`src/rtl/ram_64_pkg.sv`:
```
// Shared constants and types for the 64-word register-file RAM.
// Storage is built from flops so every word can be cleared by reset.
package ram_64_pkg;

    localparam int RAM_DATA_W      = 16;
    localparam int RAM_ADDR_W      = 6;
    localparam int RAM_BANK_ADDR_W = 3;

    localparam logic [RAM_DATA_W-1:0] RAM_WORD_RESET = 16'h0000;

    typedef logic [RAM_DATA_W-1:0] ram_word_t;

endpackage : ram_64_pkg

```
`src/rtl/ram8_bank.sv`:
```
// Eight-word register bank: decoded write enables and a combinational read mux.
// Reset clears every word asynchronously and takes priority over a write.
module ram8_bank
    import ram_64_pkg::*;
#(
    parameter int DATA_WIDTH = RAM_DATA_W
) (
    input  logic                       i_clk,
    input  logic                       i_reset,
    input  logic [RAM_BANK_ADDR_W-1:0] i_addr,
    input  logic [DATA_WIDTH-1:0]      i_data_in,
    input  logic                       i_we,
    output logic [DATA_WIDTH-1:0]      o_data_out
);

    localparam int WORDS = 2 ** RAM_BANK_ADDR_W;

    logic [WORDS-1:0]      w_word_we;
    logic [DATA_WIDTH-1:0] r_mem [WORDS];

    always_comb begin
        w_word_we         = '0;
        w_word_we[i_addr] = i_we;
    end

    always_ff @(posedge i_clk or posedge i_reset) begin
        if (i_reset) begin
            for (int i = 0; i < WORDS; i++) begin
                r_mem[i] <= RAM_WORD_RESET;
            end
        end else begin
            for (int i = 0; i < WORDS; i++) begin
                if (w_word_we[i]) begin
                    r_mem[i] <= i_data_in;
                end
            end
        end
    end

    assign o_data_out = r_mem[i_addr];

endmodule : ram8_bank

```
`src/rtl/ram_64.sv`:
```
// 64 x 16 RAM built Hack-style from eight 8-word banks.
// Upper address bits pick the bank for both write enable and read mux.
module ram_64
    import ram_64_pkg::*;
#(
    parameter int DATA_WIDTH = RAM_DATA_W,
    parameter int ADDR_WIDTH = RAM_ADDR_W
) (
    input  logic                  i_clk,
    input  logic                  i_reset,
    input  logic [ADDR_WIDTH-1:0] i_addr,
    input  logic [DATA_WIDTH-1:0] i_data_in,
    input  logic                  i_we,
    output logic [DATA_WIDTH-1:0] o_data_out
);

    localparam int BANK_SEL_W = ADDR_WIDTH - RAM_BANK_ADDR_W;
    localparam int BANKS      = 2 ** BANK_SEL_W;

    logic [BANK_SEL_W-1:0]      w_bank_sel;
    logic [RAM_BANK_ADDR_W-1:0] w_word_addr;
    logic [BANKS-1:0]           w_bank_we;
    logic [DATA_WIDTH-1:0]      w_bank_out [BANKS];

    assign w_bank_sel  = i_addr[ADDR_WIDTH-1:RAM_BANK_ADDR_W];
    assign w_word_addr = i_addr[RAM_BANK_ADDR_W-1:0];

    always_comb begin
        w_bank_we             = '0;
        w_bank_we[w_bank_sel] = i_we;
    end

    for (genvar b = 0; b < BANKS; b++) begin : g_bank
        ram8_bank #(
            .DATA_WIDTH (DATA_WIDTH)
        ) u_bank (
            .i_clk      (i_clk),
            .i_reset    (i_reset),
            .i_addr     (w_word_addr),
            .i_data_in  (i_data_in),
            .i_we       (w_bank_we[b]),
            .o_data_out (w_bank_out[b])
        );
    end

    assign o_data_out = w_bank_out[w_bank_sel];

endmodule : ram_64

```
`config.mk`:
```
export PLATFORM = ihp-sg13g2
export DESIGN_NAME = ram_64
export DESIGN_NICKNAME = d
export VERILOG_FILES = /design/src/rtl/ram_64_pkg.sv /design/src/rtl/ram8_bank.sv /design/src/rtl/ram_64.sv
export SDC_FILE = /design/constraint.sdc
export NUM_CORES = 2
export LEC_CHECK = 0
export BUFFER_PORTS_ARGS = -buffer_cell sg13g2_buf_2
export CORE_UTILIZATION = 58
export CTS_BUF_LIST = sg13g2_buf_8 sg13g2_buf_16
export CTS_CLUSTER_DIAMETER = 200
export DETAILED_ROUTE_END_ITERATION = 16
export PLACE_DENSITY = 0.81
export SLEW_MARGIN = 40
export SYNTH_ARGS = -nofsm -noshare
export SYNTH_HDL_FRONTEND = slang
export SYNTH_SLANG_ARGS = --single-unit
```
`constraint.sdc`:
```
create_clock -name i_clk -period 27.5 [get_ports i_clk]
set_input_delay 2.75 -clock i_clk [delete_from_list [all_inputs] [get_ports i_clk]]
set_output_delay 2.75 -clock i_clk [all_outputs]
set_load 0.02 [all_outputs]
```
After elaboration in Yosys (flattened, before gate mapping) --
Cells that the tools add are included.
Storage, ports and cells: output and inout bits 16, bits in registers 1024
Operators by class: reduce and logical (&&, ||, !) cells 2, muxes and demuxes 31, magnitude comparators 6, bitwise logic cells 11
Operators with widths (number):
- binary-select mux 16 bit (select 3 bit) | 9
- two-way mux 16 bit | 18
- bitwise AND 8 bit | 9
- >= comparator 4 bit, second input constant | 2
- less-than comparator 3 x 4 -> 1 bit, second input constant | 2
- inverter 3 -> 4 bit | 2
- demux 1 bit (select 3 bit) | 2
- >= comparator 3 x 1 -> 1 bit, second input constant | 2
- logical AND 1 bit | 2
- two-way mux 1 bit | 2

Longest topological paths before layout --
depth after elaboration 7, gate-level depth with buffers 11, gate-level depth less buffers 6

Hierarchy --
From an unflattened synthesis, not the netlist that was laid out.
Unflattened totals: cells, all modules 3277, area total of the unflattened synthesis 90811.9 µm²
By module, submodules not included:
- ram8_bank at g_bank[1].u_bank ... | area each 11147.4 µm², times used 6, cells each 398, seq. area each 6270.6 µm²
- ram8_bank at g_bank[0].u_bank | area each 11011.2 µm², times used 1, cells each 411, seq. area each 6270.6 µm²
- ram8_bank at g_bank[7].u_bank | area each 10918.9 µm², times used 1, cells each 378, seq. area each 6270.6 µm²
- ram_64 | area each 1997.5 µm², times used 1, cells each 100, seq. area each 0.0 µm²

Least setup slack after synthesis --
No wires, ideal clock.
kind input -> output, from input port i_addr[1], to output port o_data_out[4], cell stages on the path 9, setup slack 20.950 ns, buffers on the path 5, data arrival time 3.800 ns, required time 24.750 ns, path through buf_16 buf_16 buf_16 buf_8 buf_8 mux4_1 mux4_1 nand2_1 nand4_1
Between the ends: longest elaborated chain between the ends 7, elaborated cells on any way between the ends 28, classes of those cells mux (27); bitwise (1)
Ends and longest elaborated chain:
- from (decl) | line ram_64.sv:11 | input logic [ADDR_WIDTH-1:0] i_addr,
- inverter 3 -> 4 bit (not written as such) (*) | line ram8_bank.sv:40 | assign o_data_out = r_mem[i_addr];
- binary-select mux 16 bit (select 3 bit) | line ram8_bank.sv:40
- two-way mux 16 bit (not written as such) (2 in a row) | line ram8_bank.sv:40
- binary-select mux 16 bit (select 3 bit) (*) | line ram_64.sv:46 | assign o_data_out = w_bank_out[w_bank_sel];
- two-way mux 16 bit (not written as such) (*) (2 in a row) | line ram_64.sv:46
- to (decl) | line ram_64.sv:14 | output logic [DATA_WIDTH-1:0] o_data_out
Mark *: on every way between the ends. The rest lies on a longest branch, timed or not. The select of a mux whose other input is x is not followed.

Final worst setup path --
from input port i_addr[2], to output port o_data_out[14]
Same word-level chain as after synthesis.

==> metrics.md <==
| Metric | Value |
|---|---|
| Pins over their fanout limit | `1` |
| Largest area contributor in the netlist | `dfrbpq_1` |
| Cts hold-fix bufs | `0` |
| Syn nets | `3613` |
| Layout Cells excl Fill | `4027` |
| WL Metal2 | `94000 um` |
| FP Rows | `103` |
| Post-synthesis sequential area ratio | `56.1%` |
| Number of global-route vias before repair | `34000` |
| Synth warnings | `1` |
| Max-slew violations | `0` |
| Dpl ws | `19.22 ns` |
| Biggest register | `g_bank.u_bank.r_mem` |
| TAP cells | `0` |
| Synth area leaders | `dfrbpq_1 56%, mux2_1 24%, buf_8 3.6%, mux4_1 2.5%, a22oi_1 1.9%` |
| Die H | `428 um` |
| Worst VDD drop | `0.509 mV` |
| DR WL Metal3 | `92500 um` |
| Pre-antenna DRT Iters | `5` |
| CP endpoint kind | `output pin` |
| Worst-path fanout max | `8` |
| Root buffer cell | `buf_16` |
| Final Hold Violating Endpoints | `0` |
| Port bufs | `40` |
| Post-Place Cells | `3850` |
| Initial drt markers | `2770` |
| Cell Area, Placed | `0.0881 mm^2` |
| Clk buf depth | `4` |
| Via Count | `32800` |
| Req. time, crit path | `24.75 ns` |
| Net count, final | `4054` |
| Synthesized instance count | `3588` |
| Share of cells above drive strength 1 | `5.49%` |
| Initial Util | `58.5%` |
| Tightest Hold Check Type | `flop to flop` |
| Top-level port count | `41` |
| Fin Setup TNS | `0 ns` |
| Slew @ Worst Pin | `0.768 ns` |
| Global-route wire length before repair | `291000 um` |
| Minimum clock period | `8.39 ns` |
| ANT nets after route | `0` |
| CTS tree | `built` |
| XOR/XNOR Fraction of Synth Area | `0%` |
| P per Cell Area | `42.3 mW/mm^2` |
| Worst reg2reg setup slack | `27.02 ns` |
| #FFs+latches synth | `1024` |
| Yosys cell types | `31` |
| GP Congestion | `0.535` |
| Wire per inst | `50.0 um` |
| Most frequent cells in the layout | `1207 x mux2_1, 1024 x dfrbpq_1, 654 x buf_1` |
| Resized Gates After CTS | `0` |
| FMAX | `119 MHz` |
| GRT Total Usage | `14.0%` |
| Number of flip-flops in the largest register | `1024` |
| H-tree depth | `5` |
| Fin area | `0.0961 mm^2` |
| Worst-Skew Late Latency | `0.40 ns` |
| Top flop regs | `g_bank.u_bank.r_mem (1024)` |
| DIE WIDTH | `428 um` |
| Failing checks | `fanout limit` |
| Die area | `0.183 mm^2` |
| Compound-Gate Fraction of Synth Area | `5.94%` |
| DRC | `0` |
| Pin count of the biggest net entering global routing | `17` |
| RSZ-0062 raised after global routing | `false` |
| DPL Wire Length | `148000 um` |
| Final WS setup | `19.11 ns` |
| Critical path type | `primary input to output pin` |
| Static leakage | `4.32 uW` |
| Clock transition at path regs | `0.02 ns` |
| Area growth, synth to finish | `7.51%` |
| Antenna diode count | `0` |
| Metal4 Routed Length | `14300 um` |
| CTS Buf Count | `177` |
| Post-synthesis mux area share | `27.0%` |
| Sink Count | `1024` |
| # Max-Cap Violations | `0` |
| Core ar. | `0.153 mm^2` |
| Routed WL | `201000 um` |
| Critical path arrival | `5.64 ns` |
| Antenna violations before repair | `0` |
| Commonest non-fill, non-tap cell in the layout | `mux2_1` |
| Post-CTS setup buffer count | `0` |
| Finish-stage setup viols | `0` |
| Post-synth top area share | `56.1%` |
| Post-synthesis simple-gate area fraction | `3.73%` |
| Final critical-path share of the clock period | `30.5%` |
| Clk_skew | `0 ns` |
| Largest family of logic cells by synthesized area | `multiplexers` |
| Status | `finished, violations left` |
| Slew margin rel. | `69.4%` |
| Mapped Area | `0.0894 mm^2` |
| Startpoint types | `primary input` |
| Syn avg cell area | `24.9 um^2` |
| DR vias/cell | `8.14` |
| Total gr overflow | `0` |
area by class of cell:
class	count	area (um^2)
Timing Repair Buffer	694	5110
Clock buffer	177	8030
Fill cell	6594	56600
Sequential cell	1024	50200
Inverter	7	39.9
Multi-Input combinational cell	2125	32800
layer usage:
layer,up-vias,share of wire [%],track usage (%)
Metal4,65,7.1,1.30
Metal5,-,0.29,0.0279
Metal2,16300,47,32.3
Metal1,14900,-,-
Metal3,1549,46,23.1
cells by family after synthesis:
group	Yosys count
DFF	1024
and+or+nand+nor	380
AOI/OAI and AO/OA	480
buffers and inverters	439
muxes	1265
critical path, cell delays in order:
cell     delay [ns]
buf_2          0.12
buf_1          0.18
buf_1          0.21
nor2b_1        0.45
buf_1          0.29
buf_1          0.35
buf_1          0.30
a22oi_1        0.12
o21ai_1        0.11
or3_1          0.13
nand3_1        0.26
nand4_1        0.22
buf_2          0.15
where the power goes:
part | internal (uW) | switching (uW)
registers | 2280 | 72.8
clock network | 937 | 462
logic | 158 | 152
total | 3370 | 687
per-stage QoR:
stage | hold slack [ns] | util, % | power, uW
2_1_floorplan | 0.297 | - | 2700
3_3_place_gp | 0.307 | 57.7 | 2650
3_5_place_dp | 0.309 | 57.7 | 2660
4_1_cts | 0.316 | 62.9 | 4040
6_report | 0.314 | 62.9 | 4060
5_1_grt | 0.321 | 62.9 | 4140
synth_stat cells (all sizes together):
| library cell | number |
|---|---|
| or2 | 20 |
| and3 | 4 |
| or3 | 7 |
| nor3 | 18 |
| nand4 | 20 |
| or4 | 7 |
| a22oi | 156 |
| a21o | 16 |
| nand2 | 39 |
| dfrbpq | 1024 |
| and2 | 25 |
| nor2b | 18 |
| nand3b | 5 |
| o21ai | 103 |
| nand2b | 51 |
| nand3 | 46 |
| and4 | 2 |
| a21oi | 91 |
| a221oi | 114 |
| inv | 7 |
| nor4 | 6 |
| buf | 432 |
| nor2 | 112 |
| mux4 | 58 |
| mux2 | 1207 |
final timing paths:
path                                        startpoint                     endpoint  cells after the start
max in group asynchronous                      i_reset  g_bank[4].u_bank.r_mem[108]                     11
min in group asynchronous                      i_reset   g_bank[6].u_bank.r_mem[50]                      2
setup / recovery                             i_addr[2]               o_data_out[14]                     13
setup reg to reg            g_bank[3].u_bank.r_mem[99]   g_bank[3].u_bank.r_mem[99]                      1
hold reg to reg            g_bank[5].u_bank.r_mem[106]  g_bank[5].u_bank.r_mem[106]                      1
hold / removal             g_bank[5].u_bank.r_mem[106]  g_bank[5].u_bank.r_mem[106]                      1
No activity file was read; power rests on OpenSTA's default activity.
